$ cat src/rtl/cla_pkg.sv
// Shared types and parameter checks for the pipelined carry-lookahead adder.
// Contents:
//   op_e              - operation select encoding (add / subtract)
//   CLA_WIDTH/BLOCK/STAGES - default geometry
//   cla_params_legal  - true when the geometry splits evenly into stages and groups
package cla_pkg;

  typedef enum logic {
    OP_ADD = 1'b0,
    OP_SUB = 1'b1
  } op_e;

  localparam int unsigned CLA_WIDTH  = 32;
  localparam int unsigned CLA_BLOCK  = 4;
  localparam int unsigned CLA_STAGES = 2;

  // Every stage must hold a whole number of lookahead groups, and there can be
  // no more stages than groups.
  function automatic bit cla_params_legal(int unsigned width, int unsigned block,
                                          int unsigned stages);
    if (block == 0 || stages == 0 || width == 0) return 1'b0;
    if ((width % (block * stages)) != 0) return 1'b0;
    return stages <= (width / block);
  endfunction

endpackage

$ cat src/rtl/cla_block.sv
// BLOCK-bit carry-lookahead slice.
// Ports:
//   a, b   - slice operands (b already conditioned for subtract by the caller)
//   cin    - carry into bit 0 of the slice
//   sum    - slice sum
//   p_grp  - group propagate (all bits propagate)
//   g_grp  - group generate (slice generates a carry regardless of cin)
//   cout   - carry out of the slice top bit
module cla_block import cla_pkg::*; #(
  parameter int unsigned BLOCK = CLA_BLOCK
) (
  input  logic [BLOCK-1:0] a,
  input  logic [BLOCK-1:0] b,
  input  logic             cin,
  output logic [BLOCK-1:0] sum,
  output logic             p_grp,
  output logic             g_grp,
  output logic             cout
);

  logic [BLOCK-1:0] p;
  logic [BLOCK-1:0] g;
  logic [BLOCK:0]   c;
  logic             grp_g;
  logic             grp_p;

  assign p = a ^ b;
  assign g = a & b;

  // Each carry is built as a flat sum of products: g[i-1] | p[i-1]g[i-2] | ...
  // | p[i-1..0]cin, so no carry waits on a lower carry inside the slice.
  always_comb begin
    logic acc;
    logic pr;
    acc   = 1'b0;
    pr    = 1'b1;
    grp_g = 1'b0;
    grp_p = 1'b1;
    c     = '0;
    c[0]  = cin;
    for (int unsigned i = 1; i <= BLOCK; i++) begin
      acc = 1'b0;
      pr  = 1'b1;
      for (int unsigned j = i; j > 0; j--) begin
        acc = acc | (pr & g[j-1]);
        pr  = pr & p[j-1];
      end
      c[i] = acc | (pr & cin);
      if (i == BLOCK) begin
        grp_g = acc;
        grp_p = pr;
      end
    end
  end

  assign sum   = p ^ c[BLOCK-1:0];
  assign p_grp = grp_p;
  assign g_grp = grp_g;
  assign cout  = c[BLOCK];

endmodule

$ cat src/rtl/cla_adder_pipelined.sv
// Pipelined carry-lookahead adder/subtractor with valid/ready handshakes.
// The operand is cut into STAGES equal chunks, least significant first. Stage k
// sums chunk k with lookahead over BLOCK-bit groups and registers the result,
// its carry, the already-finished lower sum bits and the still-unsummed upper
// operand bits. The last stage register drives the outputs.
// Ports:
//   clk, rst_n          - clock, asynchronous active-low reset
//   in_valid / in_ready - input handshake for a, b, cin, op_sub
//   a, b, cin, op_sub   - operands, carry in, 0 = add / 1 = subtract (a + ~b + cin)
//   out_valid/out_ready - output handshake
//   sum, cout, ovf, zero - result, carry out, signed overflow, sum == 0
module cla_adder_pipelined import cla_pkg::*; #(
  parameter int unsigned WIDTH  = CLA_WIDTH,
  parameter int unsigned BLOCK  = CLA_BLOCK,
  parameter int unsigned STAGES = CLA_STAGES
) (
  input  logic             clk,
  input  logic             rst_n,
  input  logic             in_valid,
  output logic             in_ready,
  input  logic [WIDTH-1:0] a,
  input  logic [WIDTH-1:0] b,
  input  logic             cin,
  input  logic             op_sub,
  output logic             out_valid,
  input  logic             out_ready,
  output logic [WIDTH-1:0] sum,
  output logic             cout,
  output logic             ovf,
  output logic             zero
);

  localparam bit          LEGAL = cla_params_legal(WIDTH, BLOCK, STAGES);
  localparam int unsigned CHUNK = WIDTH / STAGES;
  localparam int unsigned BPC   = CHUNK / BLOCK;

  if (!LEGAL) begin : g_illegal
    $error("cla_adder_pipelined: WIDTH must be a multiple of BLOCK*STAGES");
  end

  op_e              op;
  logic [WIDTH-1:0] b_eff;

  assign op    = op_e'(op_sub);
  assign b_eff = (op == OP_SUB) ? ~b : b;

  // ---------------------------------------------------------------------------
  // Flow control: free[k] means stage k may load this cycle (it is empty or its
  // content moves on). Built from the output side only, so in_ready never
  // depends on in_valid.
  // ---------------------------------------------------------------------------
  logic [STAGES-1:0] v;
  logic [STAGES-1:0] free;

  always_comb begin
    free             = '0;
    free[STAGES-1]   = !v[STAGES-1] | out_ready;
    for (int unsigned i = 1; i < STAGES; i++) begin
      free[STAGES-1-i] = !v[STAGES-1-i] | free[STAGES-i];
    end
  end

  assign in_ready = free[0];

  always_ff @(posedge clk or negedge rst_n) begin
    if (!rst_n) begin
      v <= '0;
    end else begin
      if (free[0]) v[0] <= in_valid;
      for (int unsigned k = 1; k < STAGES; k++) begin
        if (free[k]) v[k] <= v[k-1];
      end
    end
  end

  // ---------------------------------------------------------------------------
  // Datapath stages
  // ---------------------------------------------------------------------------
  for (genvar k = 0; k < STAGES; k++) begin : g_stage
    // Operand bits not yet summed when data enters this stage.
    localparam int unsigned REM = WIDTH - k * CHUNK;

    logic [REM-1:0]         ra;
    logic [REM-1:0]         rb;
    logic                   rc;
    logic                   load;
    logic [CHUNK-1:0]       cs;
    logic                   co;
    logic [(k+1)*CHUNK-1:0] sum_d;
    logic [(k+1)*CHUNK-1:0] sum_q;
    logic                   carry_q;

    if (k == 0) begin : g_src
      assign ra    = a;
      assign rb    = b_eff;
      assign rc    = cin;
      assign load  = free[0] & in_valid;
      assign sum_d = cs;
    end else begin : g_src
      assign ra    = g_stage[k-1].g_fwd.a_q;
      assign rb    = g_stage[k-1].g_fwd.b_q;
      assign rc    = g_stage[k-1].carry_q;
      assign load  = free[k] & v[k-1];
      assign sum_d = {cs, g_stage[k-1].sum_q};
    end

    // Group lookahead across the slices of this chunk.
    logic [BPC-1:0] bp;
    logic [BPC-1:0] bg;
    logic [BPC-1:0] bc;
    logic [BPC:0]   c;

    for (genvar j = 0; j < BPC; j++) begin : g_blk
      cla_block #(.BLOCK(BLOCK)) u_blk (
        .a     (ra[j*BLOCK +: BLOCK]),
        .b     (rb[j*BLOCK +: BLOCK]),
        .cin   (c[j]),
        .sum   (cs[j*BLOCK +: BLOCK]),
        .p_grp (bp[j]),
        .g_grp (bg[j]),
        .cout  (bc[j])
      );
    end

    always_comb begin
      logic acc;
      logic pr;
      acc  = 1'b0;
      pr   = 1'b1;
      c    = '0;
      c[0] = rc;
      for (int unsigned i = 1; i <= BPC; i++) begin
        acc = 1'b0;
        pr  = 1'b1;
        for (int unsigned j = i; j > 0; j--) begin
          acc = acc | (pr & bg[j-1]);
          pr  = pr & bp[j-1];
        end
        c[i] = acc | (pr & rc);
      end
    end

    assign co = c[BPC];

    // The slice carry-outs are redundant with the group lookahead carries.
    a_slice_carry_agrees: assert property (@(posedge clk) disable iff (!rst_n)
      bc == c[BPC:1]);

    always_ff @(posedge clk or negedge rst_n) begin
      if (!rst_n) begin
        sum_q   <= '0;
        carry_q <= 1'b0;
      end else if (load) begin
        sum_q   <= sum_d;
        carry_q <= co;
      end
    end

    // Upper operand bits ride along, skewed, until their stage sums them.
    if (k < STAGES - 1) begin : g_fwd
      logic [REM-CHUNK-1:0] a_q;
      logic [REM-CHUNK-1:0] b_q;
      always_ff @(posedge clk or negedge rst_n) begin
        if (!rst_n) begin
          a_q <= '0;
          b_q <= '0;
        end else if (load) begin
          a_q <= ra[REM-1:CHUNK];
          b_q <= rb[REM-1:CHUNK];
        end
      end
    end else begin : g_out
      logic ovf_d;
      logic zero_d;
      logic ovf_q;
      logic zero_q;
      // Carry into the MSB recovered as sum ^ a ^ b at that bit.
      assign ovf_d  = co ^ (cs[CHUNK-1] ^ ra[CHUNK-1] ^ rb[CHUNK-1]);
      assign zero_d = ~|sum_d;
      always_ff @(posedge clk or negedge rst_n) begin
        if (!rst_n) begin
          ovf_q  <= 1'b0;
          zero_q <= 1'b0;
        end else if (load) begin
          ovf_q  <= ovf_d;
          zero_q <= zero_d;
        end
      end
    end
  end

  assign out_valid = v[STAGES-1];
  assign sum       = g_stage[STAGES-1].sum_q;
  assign cout      = g_stage[STAGES-1].carry_q;
  assign ovf       = g_stage[STAGES-1].g_out.ovf_q;
  assign zero      = g_stage[STAGES-1].g_out.zero_q;

endmodule
$ cat config.mk
export PLATFORM = asap7
export DESIGN_NAME = cla_adder_pipelined
export DESIGN_NICKNAME = d
export VERILOG_FILES = /design/src/rtl/cla_pkg.sv /design/src/rtl/cla_block.sv /design/src/rtl/cla_adder_pipelined.sv
export SDC_FILE = /design/constraint.sdc
export NUM_CORES = 1
export LEC_CHECK = 0
export ABC_CLOCK_PERIOD_IN_PS = 1170
export BUFFER_PORTS_ARGS = -buffer_cell BUFx2_ASAP7_75t_R
export CAP_MARGIN = 20
export CELL_PAD_IN_SITES_DETAIL_PLACEMENT = 0
export CELL_PAD_IN_SITES_GLOBAL_PLACEMENT = 2
export CORE_UTILIZATION = 35
export CORNER = BC
export CTS_CLUSTER_SIZE = 28
export DETAILED_ROUTE_END_ITERATION = 10
export PLACE_DENSITY = 0.82
export SETUP_SLACK_MARGIN = 10.0
export SLEW_MARGIN = 20
export SYNTH_ARGS = -nofsm -noshare
export SYNTH_HDL_FRONTEND = slang
export SYNTH_SLANG_ARGS = --single-unit
$ cat constraint.sdc
# times in ps, capacitances in fF
create_clock -name clk -period 1170 [get_ports clk]
set_input_delay 234 -clock clk [delete_from_list [all_inputs] [get_ports clk]]
set_output_delay 234 -clock clk [all_outputs]
set_load 10 [all_outputs]
# [Word level (Yosys, flattened, before mapping)]
# Cells that the tools add are included.
[totals] output_inout_bits=37 regBits=86 word_cells=291 in_bits=70
[op_classes] n_bitwise=276 n_mux=1 n_reduce_logical=4
[op_table] op="AND 1 bit" count=154
[op_table] op="bitwise OR 1 bit" count=94
[op_table] op="XOR 4 bit" count=16
[op_table] op="AND 4 bit" count=8
[op_table] op="2-to-1 mux 32 bit" count=1
[op_table] op="inverter 32 bit" count=1
[op_table] op="OR reduction 32 bit" count=1
[op_table] op="zero test 1 bit" count=3
[op_table] op="XOR 1 bit" count=3

# [Depth between registers and ports, before layout]
# Gate-level depths: netlist of run 1.
[depth] word_depth=15 depth_mapped=20 ltp_nobuf=18

# [Hierarchy]
# A second synthesis of run 1 with hierarchy kept.
[hier_totals] hier_cells=563 hier_area_um2=81.575
[by_module_without_submodules] mod="cla_adder_pipelined" seq_area_each_um2=32.601 n_inst=1 area_per_inst_um2=61.513 cells_each=411
[by_module_without_submodules] mod="cla_block" seq_area_each_um2=0.000 n_inst=8 area_per_inst_um2=2.508 cells_each=19

# [Worst setup path before layout of run 1]
# No wires, ideal clock.
[synth_timing] path_type="in2reg" from="in op_sub" to="reg g_stage[0].sum_q[14]" t_required_ps=1155.3 stages=20 setup_slack_ps=562.4 arrival_ps=592.8 setup_time_ps=14.7 path_buffers=3 cell_sequence="BUFx6f BUFx2 BUFx2 AOI211x1 OAI22x1 NAND2x1 FAx1 INVx1 FAx1 INVx1 MAJx2 NAND2x1 AO221x1 AO211x2 FAx1 INVx1 FAx1 XNOR2x2 XNOR2x2 AO21x1"
[synth_via] elab_chain_len=13 elab_cells_between_ends=50 classes_between="mux (1); bitwise (49)"
[synth_rtl] item="start: declaration" line_no="cla_adder_pipelined.sv:24" text="input logic op_sub,"
[synth_rtl] item="2-to-1 mux 32 bit (*)" line_no="cla_adder_pipelined.sv:45" text="assign b_eff = (op == OP_SUB) ? ~b : b;"
[synth_rtl] item="XOR 4 bit / AND 4 bit (equally long branches)" line_no="cla_block.sv:27, cla_block.sv:28"
[synth_rtl] item="AND 1 bit, on equally long branches" line_no="cla_block.sv:45, cla_block.sv:46"
[synth_rtl] item="bitwise OR 1 bit, or another cell as far along" line_no="cla_block.sv:45" text="acc = acc | (pr & g[j-1]);"
[synth_rtl] item="bitwise OR 1 bit / AND 1 bit (equally long branches)" line_no="cla_block.sv:45"
[synth_rtl] item="bitwise OR 1 bit" line_no="cla_block.sv:45"
[synth_rtl] item="AND 1 bit" line_no="cla_adder_pipelined.sv:136" text="acc = acc | (pr & bg[j-1]);"
[synth_rtl] item="bitwise OR 1 bit (2 in a row)" line_no="cla_adder_pipelined.sv:136"
[synth_rtl] item="bitwise OR 1 bit" line_no="cla_adder_pipelined.sv:139" text="c[i] = acc | (pr & rc);"
[synth_rtl] item="AND 1 bit" line_no="cla_block.sv:48" text="c[i] = acc | (pr & cin);"
[synth_rtl] item="bitwise OR 1 bit" line_no="cla_block.sv:48"
[synth_rtl] item="XOR 4 bit (*)" line_no="cla_block.sv:56" text="assign sum = p ^ c[BLOCK-1:0];"
[synth_rtl] item="end signal: assignment" line_no="cla_adder_pipelined.sv:154" text="sum_q <= sum_d;"
[synth_rtl] item="end: declaration" line_no="cla_adder_pipelined.sv:90" text="logic [(k+1)*CHUNK-1:0] sum_q;"
# Every way passes the cells marked *; elsewhere a longest branch is shown, timed or not.
# A chain may end at the register's enable or synchronous reset.

# [Worst setup path after layout of run 1]
# Same ends and word-level chain as after synthesis.

==> results.py, run 1 <==
metrics = {
    "run_status": {
        "outcome": "finished clean",
    },
    "synth": {
        "avgSynthCellArea_sq_um": 0.148,
        "syn_inst": 521,
        "yosysTopAreaCell": "DFFASRHQNx1",
        "synth_cell_types": 34,
        "ys_warn_count": 1,
        "syn_area_sq_um": 77.1,
        "yosys.area.top_type_share": 0.423,
        "ys_seq_area_frac": 0.423,
        "synthTopCellsByArea": "DFFASRHQNx1 (42%), XOR2x2 (6.9%), OA21x2 (6.4%), XNOR2x2 (6.0%), FAx1 (5.3%)",
        "ys_seq_elements": 86,
    },
    "placed_design": {
        "place.port_buffers": 106,
        "place_congestion": 0.556,
        "place_area_sq_um": 90.0,
        "dp_hpwl_mm": 1.23,
        "place_ws_ps": 509,
    },
    "sta": {
        "fin_crit_sh": 0.521,
        "fmax_mhz": 1640,
        "post-route-min-period_ps": 609,
        "slew_headroom": 0.337,
        "hold_viol_final": 0,
        "fin_skew_ps": 3.36,
        "whs_ps": 40.1,
        "setup_viol": 0,
        "tns_ps": 0,
        "rsz0062_at_grt": "no",
        "worst_slew_pin_slew_ps": 212,
        "fin_ws_ps": 561,
        "drv_slew": 0,
    },
    "floorplanning": {
        "pin_count": 107,
        "die_w_um": 16.8,
        "dieArea_sq_um": 284,
        "start_util": 0.357,
        "fp.dieH_um": 16.8,
        "num_rows": 54,
        "core_sq_um": 216,
    },
    "pwr": {
        "p_sw_mw": 0.205,
        "leakage_nw": 48.3,
        "ir_worst_vdd_v": 0.00177,
        "comb_power_share": 0.502,
        "sequentialPowerShare": 0.336,
        "p_sw_frac": 0.417,
        "totalPowerFinal_mw": 0.491,
        "clockPowerShare": 0.162,
        "power.density_mw_per_mm2": 5340,
        "p_int_mw": 0.286,
    },
    "setup_path": {
        "start_kind": "input port",
        "worstPathArrival_ps": 643,
        "end_kind": "flip-flop",
        "critPathRequiredTime_ps": 1204,
        "worst-setup-path-type": "in2reg",
        "crit_chain": "BUFx2 > XOR2x2 > MAJx2 > NAND2x1 > FAx1 > INVx1 > FAx1 > INVx1 > MAJx2 > NAND2x1 > AO221x1 > AO211x2 > FAx1 > INVx1 > FAx1 > XNOR2x2 > XNOR2x2 > AO21x1",
        "path_max_fanout": 40,
        "crit_top_cell": "FAx1",
        "max_stage_delay_ps": 56,
        "crit_slowest_cell": "BUFx2",
    },
    "global_routing": {
        "grt_max_degree": 62,
        "gr-total-overflow": 0,
        "grt_pass1_vias": 4842,
        "track_usage": 0.0674,
        "grt_pass1_wl_mm": 2.44,
    },
    "layout": {
        "nets": 791,
        "multi_input_area_sq_um": 39.2,
        "regArea_sq_um": 32.6,
        "area_growth_pct": 19.4,
        "final_cell_mix": "BUFx2 (106), DFFASRHQNx1 (86), TIEHIx1 (86)",
        "n_antenna_cell": 0,
        "layout_commonest_cell": "BUFx2",
        "finalInstanceArea_sq_um": 92.0,
        "fillers": 1117,
        "drive_above_1_share": 0.394,
    },
    "route": {
        "antenna_left": 0,
        "post_drt_wl_per_cell_um": 1.89,
        "num_vias": 5030,
        "first_iter_violations": 86,
        "vias_per_cell": 6.18,
        "drt_first_pass_iters": 3,
        "wl_mm": 1.54,
        "drc": 0,
    },
    "cts": {
        "cts_setup_buffers": 0,
        "ctsResizeCount": 0,
        "numCtsBuffers": 9,
        "path_clk_slew_ps": 20,
        "cts.path.max_buffers": 2,
        "cts_hold_buf": 0,
        "cts_root_buffer": "BUFx4",
        "tritoncts": "built",
        "clk_latency_ps": 48,
        "cts_sinks": 86,
        "htreeDepth": 3,
    },
    "worst_hold_path": {
        "hp-class": "reg2reg",
    },
    "flow_run": {
        "cap_violations": 0,
    },
}
[worst max-delay path, delay by kind of cell]
family	cells	cell delay [ps]
adder cells (fa/ha/maj)	6	118
AND/OR/NAND/NOR	2	21
buffers and inverters	4	104
XOR/XNOR	3	98
AO/OA/AOI/OAI	3	57
[final cells by class]
| cell class | count | area share |
|---|---|---|
| clock buffers | 13 | 0.0195 |
| flip-flops and latches | 86 | 0.354 |
| multi-input cells | 334 | 0.426 |
| inverters | 76 | 0.0363 |
| clock inverters | 3 | 0.00269 |
| repair buffers | 108 | 0.0859 |
| tie cells | 86 | 0.0409 |
| well taps | 108 | 0.0342 |
[layer usage]
layer,global-route usage,wire length [um]
M2,0.159,630
M3,0.126,708
M4,0.0170,112
M5,0.0304,85
M6,0,0
M7,0,0
[power by group through the flow]
stage,Combinational [mW],Clock (mW),Sequential (mW)
floorplan,0.205,0,0.165
global placement,0.247,0,0.167
detailed placement,0.248,0,0.168
CTS,0.249,0.0810,0.165
global route,0.256,0.0842,0.167
finish,0.247,0.0797,0.165
[synthesized netlist by cell type, drive strengths merged]
| master | count |
|---|---|
| AND5 | 3 |
| AO32 | 1 |
| INV | 76 |
| FA | 20 |
| NOR2 | 24 |
| AO211 | 2 |
| OA211 | 11 |
| OA21 | 48 |
| OA22 | 1 |
| AOI22 | 1 |
| OAI22 | 1 |
| AOI211 | 1 |
| AO221 | 4 |
| XOR2 | 33 |
| XNOR2 | 31 |
| AND3 | 14 |
| AND4 | 6 |
| OAI21 | 1 |
| OR3 | 4 |
| NAND2 | 45 |
| MAJ | 12 |
| OR4 | 2 |
| OR2 | 6 |
| TIEHI | 1 |
| DFFASRHQN | 86 |
| OR5 | 1 |
| AO22 | 2 |
| AND2 | 10 |
| AO21 | 42 |
| AOI21 | 8 |
| BUF | 24 |
[path summary, 6_finish.rpt]
path / from / endpoint / slack (ps) / cells past startpoint
hold reg to reg: ovf / ovf / 40 / 1
hold / removal: ovf / ovf / 40 / 1
setup / recovery: op_sub / g_stage[0].sum_q[14] / 561 / 18
setup reg to reg: g_stage[0].carry_q / zero / 784 / 14
min in group asynchronous: rst_n / cout / 193 / 1
max in group asynchronous: rst_n / g_stage[0].sum_q[1] / 876 / 2
[sequential cells by signal, indices dropped and copies added (netlist names)]
| name | cells |
|---|---|
| zero | 1 |
| ovf | 1 |
| v | 2 |
| g_stage.g_fwd.a_q | 16 |
| sum | 32 |
| g_stage.g_fwd.b_q | 16 |
| cout | 1 |
| g_stage.carry_q | 1 |
| g_stage.sum_q | 16 |
[through the flow]
stage | util | cells
6_report | 0.427 | 814
5_1_grt | 0.427 | 814
4_1_cts | 0.427 | 814
3_5_place_dp | 0.417 | 798
3_3_place_gp | 0.417 | 798
2_1_floorplan | - | 606
[kinds of logic after synthesis]
kind of cell / synth area share
flip-flops: 0.423
other: 0.000568
buffers and inverters: 0.0679
AO/OA/AOI/OAI: 0.168
adder cells (fa/ha/maj): 0.0734
AND/OR/NAND/NOR: 0.134
XOR/XNOR: 0.134
Power figures use the tool's default switching activity.
==> run 2: changes to the inputs <==
ABC_CLOCK_PERIOD_IN_PS = 534   (was 1170)
PLACE_DENSITY = 0.85   (was 0.82)
clock period = 534 ps   (was 1170 ps; I/O delays follow)
==> run 2 against run 1 <==
  * Routed wire length down 1.9%
  * Via count increased by 0.83%
  * Worst setup slack worse by 450 ps
  * Clock power up 130%
  * Critical path depth did not move
  * Clock-buffer cell count up 1
  * Core utilization is 0.24 points higher
  * Sequential cell count unchanged
  * Worst hold slack better by 1.1 ps
==> results.py, run 2 (same netlist as run 1, synthesis figures left out) <==
metrics = {
    "run_status": {
        "outcome": "finished clean",
    },
    "sta": {
        "tns_ps": 0,
        "slew_headroom": 0.373,
        "fmax_mhz": 2390,
        "drv_slew": 0,
        "hold_viol_final": 0,
        "post-route-min-period_ps": 419,
        "fin_crit_sh": 0.784,
        "rsz0062_at_grt": "no",
        "fin_skew_ps": 3.92,
        "worst_slew_pin_slew_ps": 201,
        "setup_viol": 0,
    },
    "global_routing": {
        "grt_pass1_vias": 4831,
        "grt_pass1_wl_mm": 2.40,
        "track_usage": 0.0661,
        "gr-total-overflow": 0,
        "grt_max_degree": 62,
    },
    "layout": {
        "multi_input_area_sq_um": 39.2,
        "area_growth_pct": 20.1,
        "regArea_sq_um": 32.6,
        "finalInstanceArea_sq_um": 92.6,
        "layout_commonest_cell": "BUFx2",
        "largest_register_ffs": 32,
        "fillers": 1106,
        "n_antenna_cell": 0,
        "nets": 793,
        "final_cell_mix": "BUFx2 (106), DFFASRHQNx1 (86), TIEHIx1 (86)",
        "drive_above_1_share": 0.395,
    },
    "route": {
        "drt_first_pass_iters": 3,
        "vias_per_cell": 6.22,
        "first_iter_violations": 149,
        "num_vias": 5072,
        "post_drt_wl_per_cell_um": 1.85,
        "wl_mm": 1.51,
        "antenna_left": 0,
        "drc": 0,
        "wl_m4_um": 119,
        "dr_wl_m3_um": 685,
        "wl_m2_um": 618,
    },
    "cts": {
        "cts_sinks": 86,
        "cts_hold_buf": 0,
        "cts_setup_buffers": 0,
        "cts.path.max_buffers": 2,
        "tritoncts": "built",
        "numCtsBuffers": 9,
        "path_clk_slew_ps": 20,
        "clk_latency_ps": 49,
        "htreeDepth": 3,
        "cts_root_buffer": "BUFx4",
        "ctsResizeCount": 0,
    },
    "pwr": {
        "leakage_nw": 48.6,
        "sequentialPowerShare": 0.333,
        "p_sw_mw": 0.450,
        "ir_worst_vdd_v": 0.00283,
        "p_int_mw": 0.634,
        "power.density_mw_per_mm2": 11700,
        "clockPowerShare": 0.169,
        "p_sw_frac": 0.415,
        "comb_power_share": 0.498,
        "totalPowerFinal_mw": 1.08,
    },
    "setup_path": {
        "worstPathArrival_ps": 452,
        "critPathRequiredTime_ps": 568,
        "worst-setup-path-type": "in2reg",
        "path_max_fanout": 9,
        "end_kind": "flip-flop",
        "start_kind": "input port",
    },
    "flow_run": {
        "cap_violations": 0,
    },
    "floorplanning": {
        "start_util": 0.357,
        "fp.dieH_um": 16.8,
        "core_sq_um": 216,
        "pin_count": 107,
        "num_rows": 54,
        "die_w_um": 16.8,
        "dieArea_sq_um": 284,
    },
    "worst_hold_path": {
        "hp-class": "reg2reg",
    },
    "placed_design": {
        "place.port_buffers": 106,
        "place_congestion": 0.563,
        "place_area_sq_um": 90.2,
        "dp_hpwl_mm": 1.21,
    },
}
## run 2: routing by layer
layer / up-vias / share of wire / global-route usage
M4: 77 / 0.079 / 0.0206
M7: - / 0 / 0
M1: 1912 / - / -
M2: 2825 / 0.41 / 0.156
M5: 0 / 0.055 / 0.0281
M3: 258 / 0.45 / 0.121
M6: 0 / 0 / 0
## run 2: cell type report
class                   instances  area share
tie cells                      86      0.0406
repair buffers                110      0.0873
inverters                      76      0.0361
clock inverters                 2     0.00441
clock buffers                  14      0.0213
flip-flops and latches         86       0.352
multi-input cells             334       0.424
well taps                     108      0.0340
## run 2: worst max-delay path, stage by stage
cell and delay [ps]:
BUFx2 22, XOR2x2 29, MAJx2 22, NAND2x1 12, FAx1 17, INVx1 14
FAx1 16, INVx1 16, MAJx2 21, NAND2x1 9, AO221x1 23, AO211x2 21
FAx1 17, INVx1 17, FAx1 23, XNOR2x2 29, XNOR2x2 20, AO21x1 13
## run 2: power by group through the flow
stage / Clock, mW / Sequential [mW] / Combinational [mW]
6_report: 0.183 / 0.361 / 0.540
5_1_grt: 0.192 / 0.365 / 0.562
4_1_cts: 0.185 / 0.361 / 0.544
3_5_place_dp: 0 / 0.368 / 0.543
3_3_place_gp: 0 / 0.367 / 0.541
2_1_floorplan: 0 / 0.361 / 0.450
## run 2: path summary, 6_finish.rpt
path,depth (start not counted),to,slack (ps),start
worst max-delay path,18,g_stage[0].sum_q[14],115,op_sub
worst min-delay path,1,ovf,41,ovf
worst max register to register,14,zero,148,g_stage[0].carry_q
worst min register to register,1,ovf,41,ovf
max in group asynchronous,2,g_stage[0].sum_q[9],346,rst_n
min in group asynchronous,1,sum[31],74,rst_n
## run 2: stage by stage
step	worst slack, ps	hold WS, ps	util	std cells
finish	115	41.1	0.429	816
global route	105	42.2	0.429	816
CTS	117	41.0	0.429	816
detailed placement	67.4	40.9	0.418	800
global placement	70.9	39.6	0.418	800
floorplan	53.6	38.0	-	606
==> run 3: changes to the inputs <==
ABC_CLOCK_PERIOD_IN_PS = 430   (was 534)
PLACE_DENSITY = 0.82   (was 0.85)
clock period = 430 ps   (was 534 ps; I/O delays follow)
==> run 3 against run 2 <==
  * Core utilization rose by 0.068 points
  * Worst setup slack worse by 74 ps
  * Worst hold slack got worse by 0.21 ps
  * Non-clock buffer count is 4 higher
  * Critical path depth down 4
  * Clock skew decreased by 0.66 ps
  * Die area is the same
  * Via count grew 1.0%
  * Clock power grew 19%
  * Sequential power rose by 24%
  * Global-route usage about the same
  * Final cell count rose by 0.37%
  * Critical path type is now reg2reg
  * Largest power group unchanged
==> results.py, run 3 (same netlist as run 1, synthesis figures left out) <==
metrics = {
    "run_status": {
        "outcome": "finished clean",
    },
    "placed_design": {
        "dp_cells": 804,
        "place_area_sq_um": 90.6,
        "place.port_buffers": 106,
        "place_congestion": 0.579,
        "dp_hpwl_mm": 1.24,
        "place_ws_ps": 14.0,
    },
    "layout": {
        "finalInstanceArea_sq_um": 92.7,
        "fillers": 1120,
        "final_cells": 819,
        "drive_above_1_share": 0.399,
        "largest_register_ffs": 32,
        "layout_commonest_cell": "BUFx2",
        "fin_util": 0.430,
        "n_antenna_cell": 0,
        "nets": 797,
        "final_cell_mix": "BUFx2 (106), DFFASRHQNx1 (86), TIEHIx1 (86)",
        "area_growth_pct": 20.3,
    },
    "setup_path": {
        "path_depth": 14,
        "startpoint": "g_stage[0].carry_q",
        "endpoint": "zero",
        "end_kind": "flip-flop",
        "worstPathArrival_ps": 423,
        "crit_chain": "MAJx2 > OA211x2 > OA22x2 > OA211x2 > OA21x2 > MAJx2 > INVx1 > FAx1 > FAx1 > XOR2x2 > XNOR2x2 > AND4x1 > AND4x1 > AO32x1",
        "timing.rr.start": "g_stage[0].carry_q",
        "worst-path-buf-inv": 1,
        "critPathRequiredTime_ps": 464,
        "crit_slowest_cell": "DFFASRHQNx1",
        "path_max_fanout": 3,
        "reg2regPathDepth": 14,
        "worst-setup-path-type": "reg2reg",
        "regToRegEndpoint": "zero",
        "max_stage_delay_ps": 55,
        "rrSetupSlack_ps": 41,
        "critical-path-top-delay-family": "compound AO/OA/AOI/OAI gates",
        "start_kind": "flip-flop",
    },
    "route": {
        "vias_per_cell": 6.26,
        "num_vias": 5124,
        "post_drt_wl_per_cell_um": 1.87,
        "wl_m4_um": 113,
        "antenna_left": 0,
        "drc": 0,
        "first_iter_violations": 158,
        "wl_mm": 1.53,
        "dr_wl_m3_um": 693,
        "wl_m2_um": 642,
        "drt_first_pass_iters": 3,
    },
    "cts": {
        "ctsResizeCount": 0,
        "cts_root_buffer": "BUFx4",
        "path_clk_slew_ps": 19,
        "cts_setup_buffers": 0,
        "tritoncts": "built",
        "numCtsBuffers": 9,
        "htreeDepth": 3,
        "clk_latency_ps": 47,
        "cts_sinks": 86,
        "cts_hold_buf": 0,
        "cts.path.max_buffers": 2,
    },
    "sta": {
        "fin_crit_sh": 0.904,
        "tns_ps": 0,
        "post-route-min-period_ps": 389,
        "worst_slew_pin_slew_ps": 147,
        "hold_viol_final": 0,
        "slew_headroom": 0.540,
        "setup_viol": 0,
        "fmax_mhz": 2570,
        "fin_skew_ps": 3.26,
        "fin_ws_ps": 41.3,
        "rsz0062_at_grt": "no",
        "whs_ps": 40.9,
        "drv_slew": 0,
    },
    "floorplanning": {
        "num_rows": 54,
        "fp.dieH_um": 16.8,
        "dieArea_sq_um": 284,
        "core_sq_um": 216,
        "start_util": 0.357,
        "die_w_um": 16.8,
        "pin_count": 107,
    },
    "global_routing": {
        "grt_pass1_vias": 4881,
        "grt_max_degree": 49,
        "grt_pass1_wl_mm": 2.42,
        "track_usage": 0.0665,
        "gr-total-overflow": 0,
    },
    "pwr": {
        "leakage_nw": 48.9,
        "totalPowerFinal_mw": 1.34,
        "ir_worst_vdd_v": 0.00390,
        "power.density_mw_per_mm2": 14400,
    },
    "worst_hold_path": {
        "hp-class": "reg2reg",
    },
    "flow_run": {
        "cap_violations": 0,
    },
}
==> run 3: cell count changes in the layout (fill, tap and decap cells not counted), sizes merged <==
cell     change
BUF          +4
CKINVDC      -1
==> run 3: power by group <==
group	switching (mW)	internal [mW]	total, mW
registers	0.0596	0.388	0.448
logic	0.394	0.279	0.673
clock network	0.0993	0.119	0.218
==> run 3: how the worst min path moves through the flow <==
| stage | from | to | slack (ps) | cells after the start |
|---|---|---|---|---|
| after detailed placement | ovf | ovf | 41 | 1 |
| final | ovf | ovf | 41 | 1 |
| after global placement | ovf | ovf | 40 | 1 |
| after CTS | ovf | ovf | 41 | 1 |
| after floorplan | ovf | ovf | 38 | 1 |
| after global routing | out_ready | v[1] | 41 | 2 |
==> run 3: layout make-up <==
cell class                      instances  area [sq um]  area share
Multi-Input combinational cell        334          39.3       0.424
Sequential cell                        86          32.6       0.352
Timing Repair Buffer                  114          8.49      0.0915
Tie cell                               86          3.76      0.0406
Inverter                               76          3.34      0.0360
Tap cell                              108          3.15      0.0340
Clock buffer                           14          1.97      0.0212
Clock inverter                          1        0.0875    0.000944
==> run 3: routing by layer <==
layer,share of wire,vias to the layer above,GRT usage
M7,0,-,0
M6,0,0,0
M5,0.054,0,0.0277
M4,0.074,74,0.0197
M3,0.45,235,0.121
M2,0.42,2897,0.160
M1,-,1918,-
